<file path="src/rtl/router_xy_crossbar.sv">
`default_nettype none
// ============================================================================
// Module      : router_xy_crossbar
// Description : 5-port XY mesh router; per-input FIFOs, per-output round-robin
//               arbitration, held output registers, out-of-grid drop counter.
// Revision    : 1.0 - initial release
// ============================================================================
module router_xy_crossbar #(
    parameter int GRID_ROWS    = 4,
    parameter int GRID_COLS    = 4,
    parameter int ROUTER_ROW   = 0,
    parameter int ROUTER_COL   = 0,
    parameter int PACKET_WIDTH = 32,
    parameter int ROW_LSB      = 2,
    parameter int COL_LSB      = 0,
    parameter int FIFO_DEPTH   = 4
) (
    input  logic                         i_clk,
    input  logic                         i_arst_n,
    input  logic [4:0][PACKET_WIDTH-1:0] i_inData,
    input  logic [4:0]                   i_inValid,
    output logic [4:0]                   o_inReady,
    output logic [4:0][PACKET_WIDTH-1:0] o_outData,
    output logic [4:0]                   o_outValid,
    input  logic [4:0]                   i_outReady,
    output logic [15:0]                  o_dropCount
);

    localparam int c_rowW = (GRID_ROWS > 1) ? $clog2(GRID_ROWS) : 1;
    localparam int c_colW = (GRID_COLS > 1) ? $clog2(GRID_COLS) : 1;
    localparam int c_ptrW = $clog2(FIFO_DEPTH);
    localparam int c_cntW = c_ptrW + 1;

    localparam int c_portNi    = 0;
    localparam int c_portNorth = 1;
    localparam int c_portSouth = 2;
    localparam int c_portEast  = 3;
    localparam int c_portWest  = 4;

    localparam logic [c_rowW-1:0] c_routerRow = c_rowW'(ROUTER_ROW);
    localparam logic [c_colW-1:0] c_routerCol = c_colW'(ROUTER_COL);

    logic [4:0][PACKET_WIDTH-1:0] w_head;
    logic [4:0][4:0]              w_req;      // w_req[input][output]
    logic [4:0]                   w_drop;
    logic [4:0]                   w_pop;
    logic [4:0]                   w_granted;
    logic [4:0]                   w_outFree;
    logic [4:0]                   w_outGrant;
    logic [4:0][2:0]              w_grantIdx;

    logic [4:0][PACKET_WIDTH-1:0] r_outData;
    logic [4:0]                   r_outValid;
    logic [4:0][2:0]              r_ptr;
    logic [15:0]                  r_dropCount;

    genvar p;
    generate
        for (p = 0; p < 5; p++) begin : g_port
            logic [PACKET_WIDTH-1:0] r_mem [FIFO_DEPTH];
            logic [c_ptrW-1:0]       r_wrPtr;
            logic [c_ptrW-1:0]       r_rdPtr;
            logic [c_cntW-1:0]       r_count;
            logic                    w_full;
            logic                    w_push;
            logic                    w_headValid;
            logic [c_rowW-1:0]       w_dRow;
            logic [c_colW-1:0]       w_dCol;
            logic [4:0]              w_route;

            assign w_full       = (r_count == c_cntW'(FIFO_DEPTH));
            assign w_push       = i_inValid[p] && !w_full;
            assign o_inReady[p] = !w_full;
            assign w_headValid  = (r_count != '0);

            // Storage carries no reset; occupancy alone defines validity.
            always_ff @(posedge i_clk) begin
                if (w_push) begin
                    r_mem[r_wrPtr] <= i_inData[p];
                end
            end

            always_ff @(posedge i_clk or negedge i_arst_n) begin
                if (!i_arst_n) begin
                    r_wrPtr <= '0;
                    r_rdPtr <= '0;
                    r_count <= '0;
                end else begin
                    if (w_push) begin
                        r_wrPtr <= r_wrPtr + 1'b1;
                    end
                    if (w_pop[p]) begin
                        r_rdPtr <= r_rdPtr + 1'b1;
                    end
                    case ({w_push, w_pop[p]})
                        2'b10:   r_count <= r_count + 1'b1;
                        2'b01:   r_count <= r_count - 1'b1;
                        default: r_count <= r_count;
                    endcase
                end
            end

            assign w_head[p] = r_mem[r_rdPtr];
            assign w_dRow    = w_head[p][ROW_LSB +: c_rowW];
            assign w_dCol    = w_head[p][COL_LSB +: c_colW];
            assign w_drop[p] = w_headValid &&
                               ((32'(w_dRow) >= GRID_ROWS) || (32'(w_dCol) >= GRID_COLS));

            // Column first, then row: plain XY dimension-order routing.
            always_comb begin
                w_route = '0;
                if (w_dCol > c_routerCol) begin
                    w_route[c_portEast] = 1'b1;
                end else if (w_dCol < c_routerCol) begin
                    w_route[c_portWest] = 1'b1;
                end else if (w_dRow > c_routerRow) begin
                    w_route[c_portSouth] = 1'b1;
                end else if (w_dRow < c_routerRow) begin
                    w_route[c_portNorth] = 1'b1;
                end else begin
                    w_route[c_portNi] = 1'b1;
                end
            end

            assign w_req[p] = (w_headValid && !w_drop[p]) ? w_route : 5'b0;
        end
    endgenerate

    assign w_outFree = ~r_outValid | i_outReady;

    // Round-robin per output, searching from r_ptr; each input requests one output only.
    always_comb begin
        logic [3:0] sum;
        logic [2:0] idx;
        w_outGrant = '0;
        w_grantIdx = '0;
        w_granted  = '0;
        sum        = '0;
        idx        = '0;
        for (int o = 0; o < 5; o++) begin
            for (int k = 0; k < 5; k++) begin
                sum = {1'b0, r_ptr[o]} + 4'(k);
                idx = (sum >= 4'd5) ? 3'(sum - 4'd5) : sum[2:0];
                if (w_outFree[o] && !w_outGrant[o] && w_req[idx][o]) begin
                    w_outGrant[o] = 1'b1;
                    w_grantIdx[o] = idx;
                    w_granted[idx] = 1'b1;
                end
            end
        end
    end

    assign w_pop = w_granted | w_drop;

    always_ff @(posedge i_clk or negedge i_arst_n) begin
        if (!i_arst_n) begin
            r_outData  <= '0;
            r_outValid <= '0;
            r_ptr      <= '0;
        end else begin
            for (int o = 0; o < 5; o++) begin
                if (w_outGrant[o]) begin
                    r_outData[o]  <= w_head[w_grantIdx[o]];
                    r_outValid[o] <= 1'b1;
                    r_ptr[o]      <= (w_grantIdx[o] == 3'd4) ? 3'd0 : w_grantIdx[o] + 3'd1;
                end else if (w_outFree[o]) begin
                    r_outData[o]  <= '0;
                    r_outValid[o] <= 1'b0;
                end
            end
        end
    end

    logic [2:0]  w_dropNum;
    logic [16:0] w_dropSum;

    always_comb begin
        w_dropNum = '0;
        for (int i = 0; i < 5; i++) begin
            w_dropNum = w_dropNum + {2'b00, w_drop[i]};
        end
    end

    assign w_dropSum = {1'b0, r_dropCount} + 17'(w_dropNum);

    always_ff @(posedge i_clk or negedge i_arst_n) begin
        if (!i_arst_n) begin
            r_dropCount <= '0;
        end else begin
            r_dropCount <= w_dropSum[16] ? 16'hFFFF : w_dropSum[15:0];
        end
    end

    assign o_outData   = r_outData;
    assign o_outValid  = r_outValid;
    assign o_dropCount = r_dropCount;

endmodule
`default_nettype wire

</file>
<file path="config.mk">
export PLATFORM = asap7
export DESIGN_NAME = router_xy_crossbar
export DESIGN_NICKNAME = d
export VERILOG_FILES = /design/src/rtl/router_xy_crossbar.sv
export SDC_FILE = /design/constraint.sdc
export NUM_CORES = 1
export LEC_CHECK = 0
export ABC_AREA = 0
export BUFFER_PORTS_ARGS = -buffer_cell BUFx2_ASAP7_75t_R
export CAP_MARGIN = 20
export CORE_MARGIN = 0.75
export CORE_UTILIZATION = 45
export CORNER = BC
export DETAILED_ROUTE_END_ITERATION = 6
export PLACE_DENSITY_LB_ADDON = 0.05
export RECOVER_POWER = 25
export REMOVE_ABC_BUFFERS = 1
export SLEW_MARGIN = 5
export SYNTH_ARGS = -nofsm -noshare
export SYNTH_HDL_FRONTEND = slang
export SYNTH_SLANG_ARGS = --single-unit
</file>
<file path="constraint.sdc">
# times in ps, capacitances in fF
create_clock -name i_clk -period 395 [get_ports i_clk]
set_clock_uncertainty 10 [all_clocks]
set_input_delay 79 -clock i_clk [delete_from_list [all_inputs] [get_ports i_clk]]
set_output_delay 79 -clock i_clk [all_outputs]
set_load 5 [all_outputs]
</file>
Yosys cells after proc, flatten, opt, wreduce, memory -nomap -nowiden
Memories as Yosys holds them, arrays and structs flattened. Index checks and enable logic that the tools add are counted.

Register bits: 215. Bits in writable memories: 640. Word-level logic and storage cells: 636. Memories kept: 5.

Memories: g_port[0].r_mem (depth 4, bits a word 32, rd ports 1, clocked after memory_dff 0, wr ports 1, line 60) `logic [PACKET_WIDTH-1:0] r_mem [FIFO_DEPTH];`; g_port[1].r_mem (depth 4, bits a word 32, rd ports 1, clocked after memory_dff 0, wr ports 1, line 60); g_port[2].r_mem (depth 4, bits a word 32, rd ports 1, clocked after memory_dff 0, wr ports 1, line 60); g_port[3].r_mem (depth 4, bits a word 32, rd ports 1, clocked after memory_dff 0, wr ports 1, line 60); g_port[4].r_mem (depth 4, bits a word 32, rd ports 1, clocked after memory_dff 0, wr ports 1, line 60).

$add $sub $neg: 70. Magnitude comparators: 90. Eq/ne operators: 20. Mux-type cells: 280. Bitwise gates (word level): 26. Reductions and logical operators: 115.

Operator list (count): $bmux W32 S3 (5); $mux W32 (15); $bmux W5 S3 (25); $mux W3 (60); $mux W5 (30); $or A5 B5 Y5 (25); $lt A3 B4 Y1 const B (30); $mux W1 (100); $ge A4 B3 Y1 const B (20); $demux W1 S3 (25); $ge A3 B1 Y1 const B (25); $logic_and A1 B1 Y1 (75); $sub A3 B3 Y3 const B (25); $add A3 B2 Y4 const B (10); $mux W4 (10); $add A3 B1 Y3 const B (10); $eq A3 B3 Y1 const B (10); $pmux W3 S2 (5); $logic_not A1 Y1 (25); $add A2 B1 Y2 const B (10); $add A3 B1 Y4 const B (5); $add A3 B3 Y4 const B (5); $gt A2 B1 Y1 const B (10); $reduce_bool A2 Y1 (10); other kinds (7) (31).

Depth between registers and ports, before layout
Gate-level depths: netlist of the first run. An unclocked memory read counts as a cell.

Depth in word-level cells: 67. Gate-level depth with buffers: 17. Mapped depth without buffers: 12.

Worst setup path after synthesis of the first run
OpenSTA, ideal clock, no wires.

Path kind: reg2reg. From: register g_port[2].r_rdPtr[0]. To: register r_outData (netlist bit o_outData[24]). Setup time: 15.6 ps. Arrival time: 389.6 ps. Required time: 369.4 ps. Path slack: -20.1 ps. Stages on the path, launching flop included: 18. Path buffers: 5. Clock period less this slack: 415.1 ps. Path through: DFFASRHQNx1 -> BUFx3 -> INVx2 -> BUFx3 -> AOI211x1 -> OR4x1 -> OR3x1 -> AOI211x1 -> NOR3x1 -> BUFx3 -> AND5x1 -> OR5x1 -> BUFx3 -> BUFx4f -> OA21x2 -> AO21x1 -> AO221x1 -> AOI22x1.

Cells in the longest elaborated chain, start to end: 28.

Ends and longest elaborated chain: start: declaration (line 62) `logic [c_ptrW-1:0] r_rdPtr;`; start signal: assignment (line 93) `r_rdPtr <= r_rdPtr + 1'b1;`; $mem_v2 Z4 W32 *; $gt A2 B1 Y1 (line 116) `end else if (w_dRow > c_routerRow) begin`; $mux W1 (line 116); $mux W1 (line 112) `if (w_dCol > c_routerCol) begin`; $mux W4 (line 125) `assign w_req[p] = (w_headValid && !w_drop[p]) ? w_route : 5'b0;`; $bmux W5 S3 (line 144) `if (w_outFree[o] && !w_outGrant[o] && w_req[idx][o]) begin`; $mux W1 (not written as such) (line 144); $logic_and A1 B1 Y1 (line 144); (+10 left out); $logic_and A1 B1 Y1 (2 in series) (line 144); $mux W1 (line 144); $logic_not A1 Y1 (line 144); $logic_and A1 B1 Y1 (2 in series) (line 144); $mux W3 (line 144); $bmux W32 S3 (line 163) `r_outData[o] <= w_head[w_grantIdx[o]];`; $mux W32 (not written as such) (line 163); $mux W32 (line 162) `if (w_outGrant[o]) begin`; end signal: indexed assignment (line 163); end: declaration (line 52) `logic [4:0][PACKET_WIDTH-1:0] r_outData;`.

Every way passes the cells marked *; elsewhere a longest branch is shown, timed or not. The select of a mux whose other input is x is not followed. A chain may end at the register's enable or synchronous reset.

Worst setup path after layout of the first run
From: register g_port[1].r_rdPtr[0]. To: register r_outData (netlist bit o_outData[9]).

Cells in the longest elaborated chain, start to end: 28.

Ends and longest elaborated chain (line): start: declaration (62); start signal: assignment (93); $mem_v2 Z4 W32 *; $gt A2 B1 Y1 (116); $mux W1 (116); $mux W1 (112); $mux W4 (125); $bmux W5 S3 (144); $mux W1 (not written as such) (144); $logic_and A1 B1 Y1 (144); (+10 left out); $logic_and A1 B1 Y1 (2 in series) (144); $mux W1 (144); $logic_not A1 Y1 (144); $logic_and A1 B1 Y1 (2 in series) (144); $mux W3 (144); $bmux W32 S3 (163); $mux W32 (not written as such) (163); $mux W32 (162).

Marked as above.

==> impl_metrics.py, run 1 <==
metrics = {
    "status": {
        "status": "finished, violations left",
        "violations": "negative setup slack",
    },
    "floorplan": {
        "start_util": 0.454,
        "core_um2": 1360,
        "die_height_um": 38.5,
        "ios": 358,
        "die_area_um2": 1480,
        "fp.dieW_um": 38.5,
        "rows": 136,
    },
    "timing": {
        "post-route-period-util": 1.10,
        "tightest_slew_ps": 212,
        "holdWs_ps": 7.00,
        "setup_viol": 123,
        "setup_ws_ps": -41.3,
        "rsz0062_at_grt": "yes",
        "maxSlewViolCount": 0,
        "slew_headroom": 0.337,
        "final-hold-violation-count": 0,
        "fmaxAchievable_mhz": 2290,
        "period_needed_ps": 436,
    },
    "global_routing": {
        "grt.overflow.total": 0,
        "grt_use_total": 0.134,
        "grt_pass1_wl_um": 24500,
        "grt_pass1_vias": 40352,
        "grt_max_degree": 101,
    },
    "logic_synthesis": {
        "ys_ff_latch": 777,
        "synthFlopType": "DFFHQNx1",
        "yosysWarnings": 1,
        "synth_cells": 4986,
        "synth.yosys.seq_area_share": 0.387,
        "synthesis.area_um2": 616,
        "postSynthAreaPerCell_um2": 0.124,
        "synth_cell_types": 46,
        "synth-async-reset-ratio": 0.176,
    },
    "drt": {
        "via_count": 46630,
        "wirelength_um": 17200,
        "final_antenna_net_count": 0,
        "routed_via_density": 7.73,
        "wl_per_cell_um": 2.85,
        "drtIter0Drc": 1017,
        "drc": 0,
        "drtPass1Iterations": 5,
    },
    "finish": {
        "layout_commonest_cell": "AO21x1",
        "fill_cells": 7407,
        "area.growth.synth_to_final_pct": 14.0,
        "n_antenna_cell": 0,
        "finalNetCount": 5829,
        "layout_common_cells": "AO21x1, NOR2x1, DFFHQNx1",
        "drive_gt1_frac": 0.323,
    },
    "setup_path": {
        "path_max_fanout": 8,
        "required_ps": 446,
        "critPathMaxStageDelay_ps": 48,
        "end_kind": "flip-flop",
        "crit_arrival_ps": 487,
        "path_cells": "BUFx6f > NAND2x1 > OA211x2 > OR5x2 > BUFx6f > OR3x1 > AO31x2 > BUFx6f > OR3x1 > AND4x1 > OR5x1 > BUFx6f > BUFx6f > OA21x2 > AO21x1 > AO221x1 > AOI22x1",
        "critPathLaunchType": "flip-flop",
        "crit_type": "reg2reg",
        "cpMostUsedCell": "BUFx6f",
        "crit_path_top_delay_cell": "OR5x2",
    },
    "placed_design": {
        "post-dp-hpwl_um": 12500,
        "place_congestion": 0.603,
        "io_buffers": 267,
        "post-place-ws_ps": -40.0,
    },
    "clock_network": {
        "cts_tree": "done",
        "clock-sinks": 777,
        "numCtsBuffers": 44,
        "clock-root-buffer": "BUFx8",
        "clockBufferDepth": 3,
        "clock_latency_ps": 84,
        "htree_levels": 2,
        "path_clk_slew_ps": 15,
    },
    "job": {
        "drv_cap": 0,
    },
    "hold_path": {
        "hold_class": "in2reg",
    },
}
==> worst max-delay path: cells and delay by family (launching register included) <==
family / cells / cell delay (ps)
compound gates: 6 / 112
buf+inv: 5 / 88
flops: 1 / 47
simple gates: 6 / 144
==> state kept, by name, indices dropped and copies added (netlist names) <==
| signal | count |
|---|---|
| g_port.r_mem | 640 |
| g_port.r_rdPtr | 10 |
| o_outValid | 3 |
| g_port.r_count | 15 |
| r_ptr | 9 |
| g_port.r_wrPtr | 10 |
| o_outData | 90 |
==> worst paths after layout <==
path                                                         end                             start  cells after the start  slack, ps
worst max-delay path                    o_outData[9]$_DFFE_PN0P_  g_port[1].r_rdPtr[0]$_DFFE_PN0P_                     17        -41
worst min-delay path             g_port[1].r_mem[3][1]$_DFFE_PP_                      i_inData[33]                      2          7
worst max register to register          o_outData[9]$_DFFE_PN0P_  g_port[1].r_rdPtr[0]$_DFFE_PN0P_                     17        -41
worst min register to register         o_outData[66]$_DFFE_PN0P_         o_outData[66]$_DFFE_PN0P_                      2         37
max in group asynchronous             o_outData[124]$_DFFE_PN0P_                          i_arst_n                      3        206
min in group asynchronous       g_port[3].r_wrPtr[1]$_DFFE_PN0P_                          i_arst_n                      2         19
==> final cells by class <==
class | instances | area, um^2 | area share
clock buffer | 68 | 17.6 | 0.0251
clock inverter | 13 | 1.91 | 0.00272
inverter | 315 | 14.0 | 0.0199
multi-input combinational | 3426 | 332 | 0.472
sequential | 777 | 239 | 0.339
tap | 341 | 9.94 | 0.0142
tie | 225 | 9.84 | 0.0140
timing repair buffer | 868 | 79.1 | 0.113
==> metrics by stage <==
step	utilization	setup TNS (ps)	cell area, um^2	cells
3_3_place_gp	0.487	-3284	661	5747
3_5_place_dp	0.487	-3376	661	5747
5_1_grt	0.517	-4456	703	6033
6_report	0.517	-3623	703	6033
2_1_floorplan	-	-49111	591	4743
4_1_cts	0.514	-2967	698	6013
==> cell usage after synthesis, drive strengths merged (6+ instances only) <==
cell,instances,share of area
AO21,1016,0.14
NOR2,729,0.10
DFFHQN,640,0.30
BUF,466,0.056
NAND2,361,0.051
INV,315,0.023
AND2,292,0.041
OA21,194,0.032
OA211,147,0.028
DFFASRHQN,137,0.084
OR2,122,0.017
AO32,82,0.016
OR3,81,0.012
AND3,51,0.0072
OR4,47,0.0078
AO221,44,0.010
AOI211,34,0.0097
XNOR2,34,0.0089
AOI22,31,0.0073
OAI21,27,0.0051
AND4,25,0.0041
OA33,17,0.0040
AO211,13,0.0049
NOR3,13,0.0034
OR5,12,0.0023
AOI21,9,0.0017
OA22,7,0.0017
AND5,6,0.0011
NAND3,6,0.0016
==> logic make-up (layout without fill, tap and decap cells) <==
kind of cell / count (synthesis) / in the layout / share of synthesized area
DFF: 777 / 777 / 0.387
other: 2 / 225 / 0.000142
buffers and inverters: 781 / 1264 / 0.0791
xor gates and xnor gates: 34 / 34 / 0.00885
AOI/OAI and AO/OA: 1646 / 1646 / 0.272
adders and majority gates: 1 / 1 / 0.000213
and+or+nand+nor: 1745 / 1745 / 0.253
==> routing by layer <==
layer | wire length (um) | track usage | share of wire | up-vias
M1 | - | - | - | 17888
M2 | 6810 | 0.318 | 0.40 | 25826
M3 | 8210 | 0.273 | 0.48 | 2548
M4 | 1700 | 0.0391 | 0.099 | 364
M5 | 492 | 0.0239 | 0.029 | 4
M6 | 4 | 0 | 0.00023 | 0
M7 | 0 | 0 | 0 | -
==> what timing repair did <==
item	in CTS	in global routing
hold buffers	156	0
setup buffers	26	16
endpoints found under the setup margin	123	124
pin swaps	32	43
cloned	3	4
endpoints found under the hold margin	600	0
gates resized for setup	59	56
Power of run 1 is not shown: default switching activity piles up to over one toggle a cycle in this logic, so the estimate is an artifact.
==> inputs of run 2 (changes only) <==
--- a/config.mk
+++ b/config.mk
@@ -15,6 +15,7 @@
 export PLACE_DENSITY_LB_ADDON = 0.05
 export RECOVER_POWER = 25
 export REMOVE_ABC_BUFFERS = 1
+export SETUP_SLACK_MARGIN = 15.0
 export SLEW_MARGIN = 5
 export SYNTH_ARGS = -nofsm -noshare
 export SYNTH_HDL_FRONTEND = slang
==> impl_metrics.py, run 2 (synthesis gave the netlist of run 1 again) <==
metrics = {
    "timing": {
        "tightest_slew_ps": 217,
        "post-route-period-util": 1.10,
        "fmaxAchievable_mhz": 2290,
        "period_needed_ps": 436,
        "setup_ws_ps": -41.4,
        "setup-tns-final_ps": -3692,
        "rsz0062_at_grt": "yes",
        "setup_viol": 123,
        "final-hold-violation-count": 0,
        "maxSlewViolCount": 0,
        "slew_headroom": 0.320,
    },
    "placed_design": {
        "post-dp-hpwl_um": 12500,
        "io_buffers": 267,
        "post-place-ws_ps": -40.0,
        "place_congestion": 0.603,
    },
    "clock_network": {
        "clock-sinks": 777,
        "htree_levels": 2,
        "cts_tree": "done",
        "clock_latency_ps": 83,
        "clock-root-buffer": "BUFx8",
        "numCtsBuffers": 44,
        "clockBufferDepth": 3,
        "path_clk_slew_ps": 14,
    },
    "floorplan": {
        "die_area_um2": 1480,
        "core_um2": 1360,
        "fp.dieW_um": 38.5,
        "ios": 358,
        "die_height_um": 38.5,
        "rows": 136,
        "start_util": 0.454,
    },
    "drt": {
        "wl_per_cell_um": 2.86,
        "drtPass1Iterations": 4,
        "drc": 0,
        "via_count": 46780,
        "wirelength_um": 17200,
        "drtIter0Drc": 1031,
        "routed_via_density": 7.76,
        "final_antenna_net_count": 0,
    },
    "setup_path": {
        "end_kind": "flip-flop",
        "path_cells": "BUFx6f > NAND2x1 > OA211x2 > OR5x2 > BUFx6f > OR3x1 > AO31x2 > BUFx6f > OR3x1 > AND4x1 > OR5x1 > BUFx6f > BUFx6f > OA21x2 > AO21x1 > AO221x1 > AOI22x1",
        "crit_path_top_delay_cell": "OR5x2",
        "required_ps": 446,
        "critPathLaunchType": "flip-flop",
        "cp_top_family": "simple AND/OR/NAND/NOR gates",
        "crit_arrival_ps": 488,
        "critPathMaxStageDelay_ps": 48,
        "cpMostUsedCell": "BUFx6f",
        "path_max_fanout": 8,
        "path_buf_inv": 5,
        "crit_type": "reg2reg",
    },
    "status": {
        "violations": "negative setup slack",
        "status": "finished, violations left",
    },
    "global_routing": {
        "grt_pass1_vias": 40359,
        "grt_pass1_wl_um": 24500,
        "grt.overflow.total": 0,
        "grt_use_total": 0.134,
        "grt_max_degree": 101,
    },
    "hold_path": {
        "hold_class": "in2reg",
    },
    "finish": {
        "area.growth.synth_to_final_pct": 14.0,
        "finalNetCount": 5827,
        "layout_commonest_cell": "AO21x1",
        "fill_cells": 7410,
        "drive_gt1_frac": 0.323,
        "fin_util": 0.517,
        "seq_area_um2": 239,
        "layout_common_cells": "AO21x1, NOR2x1, DFFHQNx1",
        "largest-register": "g_port.r_mem",
        "multi_input_area_um2": 332,
        "largest_reg_flops": 640,
        "n_antenna_cell": 0,
    },
    "job": {
        "drv_cap": 0,
    },
}
==> run 2: layer usage <==
layer / vias up / GRT usage / wire (um)
M6: 0 / 0 / 3
M7: - / 0 / 0
M1: 17884 / - / -
M5: 4 / 0.0249 / 514
M3: 2666 / 0.272 / 8190
M2: 25844 / 0.318 / 6780
M4: 382 / 0.0393 / 1730
==> run 2: path summary, 6_finish.rpt <==
kind,cells after the start,slack [ps],startpoint,to
max,17,-41,g_port[1].r_rdPtr[0]$_DFFE_PN0P_,o_outData[9]$_DFFE_PN0P_
min,2,7,i_inData[71],g_port[2].r_mem[3][7]$_DFFE_PP_
max reg2reg,17,-41,g_port[1].r_rdPtr[0]$_DFFE_PN0P_,o_outData[9]$_DFFE_PN0P_
min reg2reg,2,37,o_outData[66]$_DFFE_PN0P_,o_outData[66]$_DFFE_PN0P_
max in group asynchronous,3,208,i_arst_n,g_port[1].r_wrPtr[1]$_DFFE_PN0P_
min in group asynchronous,2,19,i_arst_n,g_port[3].r_wrPtr[1]$_DFFE_PN0P_
==> run 2: repair_timing <==
item	4_1_cts	5_1_grt
hold buffers	156	0
hold endpoints to repair	600	0
gates resized for setup	67	55
setup buffers	27	12
pin swaps	33	41
setup endpoints to repair	124	124
gates cloned	3	5
==> run 2: area by class of cell <==
class                      instances  share of cell area
multi-input combinational       3426               0.472
timing repair buffer             866               0.112
inverter                         315              0.0199
sequential                       777               0.340
tap                              341              0.0142
clock inverter                    13             0.00272
tie                              225              0.0140
clock buffer                      68              0.0251
==> run 2: per-stage QoR <==
step,hold slack (ps),instances,instance area (um^2)
final,7.34,6031,702
after floorplan,35.4,4743,591
after detailed placement,36.7,5747,661
after global placement,36.7,5747,661
after global routing,0.0941,6031,702
after CTS,0.166,6014,698
==> run 2: worst register-to-register path: cells and delay by family (launching register included) <==
family          cells  stage delay, ps
buf+inv             5             101
flops               1              47
compound gates      6             115
simple gates        6             146
Power of run 2 is left out for the same reason.
==> inputs of run 3 (changes only) <==
==> constraint.sdc (replaced) <==
# times in ps, capacitances in fF
create_clock -name i_clk -period 350 [get_ports i_clk]
set_clock_uncertainty 10 [all_clocks]
set_input_delay 70 -clock i_clk [delete_from_list [all_inputs] [get_ports i_clk]]
set_output_delay 70 -clock i_clk [all_outputs]
set_load 5 [all_outputs]
==> impl_metrics.py, run 3 (synthesis gave the netlist of run 1 again) <==
metrics = {
    "clock_network": {
        "numCtsBuffers": 43,
        "clock-sinks": 777,
        "htree_levels": 2,
        "clock-root-buffer": "BUFx8",
        "clock_latency_ps": 81,
        "path_clk_slew_ps": 20,
        "cts_tree": "done",
        "clockBufferDepth": 3,
    },
    "setup_path": {
        "cp_top_family": "compound AO/OA/AOI/OAI gates",
        "crit_arrival_ps": 488,
        "crit_type": "reg2reg",
        "path_max_fanout": 11,
        "required_ps": 399,
        "critPathLaunchType": "flip-flop",
        "path_cells": "BUFx6f > NAND2x1 > OA211x2 > OR5x2 > BUFx3 > OR3x1 > AO31x2 > OA21x2 > AND5x1 > OR5x1 > BUFx6f > BUFx12f > OA21x2 > AO21x1 > AO221x1 > AOI22x1",
        "path_buf_inv": 4,
        "crit_path_top_delay_cell": "DFFASRHQNx1",
        "critPathMaxStageDelay_ps": 46,
        "end_kind": "flip-flop",
    },
    "global_routing": {
        "grt_use_total": 0.138,
        "grt_pass1_wl_um": 25200,
        "grt.overflow.total": 0,
        "grt_pass1_vias": 41344,
        "grt_max_degree": 113,
    },
    "finish": {
        "largest_reg_flops": 640,
        "area.growth.synth_to_final_pct": 16.5,
        "fill_cells": 7462,
        "n_antenna_cell": 0,
        "finalNetCount": 6011,
        "drive_gt1_frac": 0.346,
        "largest-register": "g_port.r_mem",
        "layout_commonest_cell": "AO21x1",
        "layout_common_cells": "AO21x1, NOR2x1, DFFHQNx1",
    },
    "floorplan": {
        "rows": 136,
        "die_height_um": 38.5,
        "ios": 358,
        "core_um2": 1360,
        "fp.dieW_um": 38.5,
        "die_area_um2": 1480,
        "start_util": 0.454,
    },
    "timing": {
        "maxSlewViolCount": 43,
        "post-route-period-util": 1.25,
        "rsz0062_at_grt": "yes",
        "period_needed_ps": 439,
        "final-hold-violation-count": 0,
        "setup-tns-final_ps": -9318,
        "setup_ws_ps": -88.6,
        "slew_headroom": -0.150,
        "setup_viol": 125,
        "fmaxAchievable_mhz": 2280,
        "tightest_slew_ps": 368,
    },
    "drt": {
        "m3RoutedLength_um": 8280,
        "routed_via_density": 7.69,
        "drt-m2-wl_um": 6780,
        "drc": 0,
        "dr_wl_m4_um": 1960,
        "drtIter0Drc": 1144,
        "via_count": 47784,
        "wl_per_cell_um": 2.84,
        "wirelength_um": 17600,
        "final_antenna_net_count": 0,
        "drtPass1Iterations": 4,
    },
    "status": {
        "violations": "max-slew violations, negative setup slack",
        "status": "finished, violations left",
    },
    "placed_design": {
        "post-dp-hpwl_um": 12900,
        "place_congestion": 0.625,
        "post-place-ws_ps": -76.6,
        "io_buffers": 267,
    },
    "job": {
        "drv_cap": 0,
    },
    "hold_path": {
        "hold_class": "in2reg",
    },
}
==> run 3: final timing paths <==
kind	start	endpoint	slack [ps]	depth (start not counted)
worst max-delay path	g_port[1].r_rdPtr[0]$_DFFE_PN0P_	o_outData[5]$_DFFE_PN0P_	-89	16
worst min-delay path	i_inData[37]	g_port[1].r_mem[0][5]$_DFFE_PP_	7	3
worst max register to register	g_port[1].r_rdPtr[0]$_DFFE_PN0P_	o_outData[5]$_DFFE_PN0P_	-89	16
worst min register to register	o_outData[97]$_DFFE_PN0P_	o_outData[97]$_DFFE_PN0P_	37	2
max in group asynchronous	i_arst_n	o_outData[86]$_DFFE_PN0P_	175	4
min in group asynchronous	i_arst_n	g_port[4].r_wrPtr[1]$_DFFE_PN0P_	26	3
==> run 3: area by class of cell <==
class                           count  area, um^2  area share
Multi-Input combinational cell   3427         332       0.463
Tie cell                          225        9.84      0.0137
Inverter                          315        14.0      0.0195
Clock buffer                       64        16.8      0.0234
Timing Repair Buffer             1050        94.7       0.132
Clock inverter                     13        1.84     0.00256
Tap cell                          341        9.94      0.0138
Sequential cell                   777         239       0.332
==> run 3: stage by stage <==
step | util | hold slack (ps) | cell area [um^2] | instances
after global routing | 0.529 | 0.701 | 718 | 6212
after floorplan | - | 35.4 | 591 | 4743
after detailed placement | 0.496 | 36.7 | 674 | 5884
after CTS | 0.527 | 0.0742 | 715 | 6199
after global placement | 0.496 | 36.4 | 674 | 5884
final | 0.529 | 7.09 | 718 | 6212
==> run 3: repair_timing <==
action / in CTS / in global routing
gates cloned: 14 / 1
hold buffers: 198 / 0
setup buffers: 26 / 12
resized for setup: 104 / 39
pin swaps: 79 / 61
setup endpoints to repair: 126 / 126
hold endpoints to repair: 672 / 0
==> run 3: worst reg2reg max path, stage by stage, from the launching register on <==
cell and delay [ps]:
DFFASRHQNx1 46, BUFx6f 19, NAND2x1 8, OA211x2 29, OR5x2 47, BUFx3 23, OR3x1 21, AO31x2 19
OA21x2 24, AND5x1 21, OR5x1 38, BUFx6f 21, BUFx12f 18, OA21x2 26, AO21x1 15, AO221x1 23
AOI22x1 13
==> run 3: metal layers <==
layer | track usage | vias to the layer above | part of all wire
M1 | - | 18249 | -
M2 | 0.328 | 26177 | 0.38
M3 | 0.275 | 2913 | 0.47
M4 | 0.0427 | 441 | 0.11
M5 | 0.0309 | 4 | 0.034
M6 | 0 | 0 | 0.00074
M7 | 0 | - | 0
Power of run 3 is left out for the same reason.
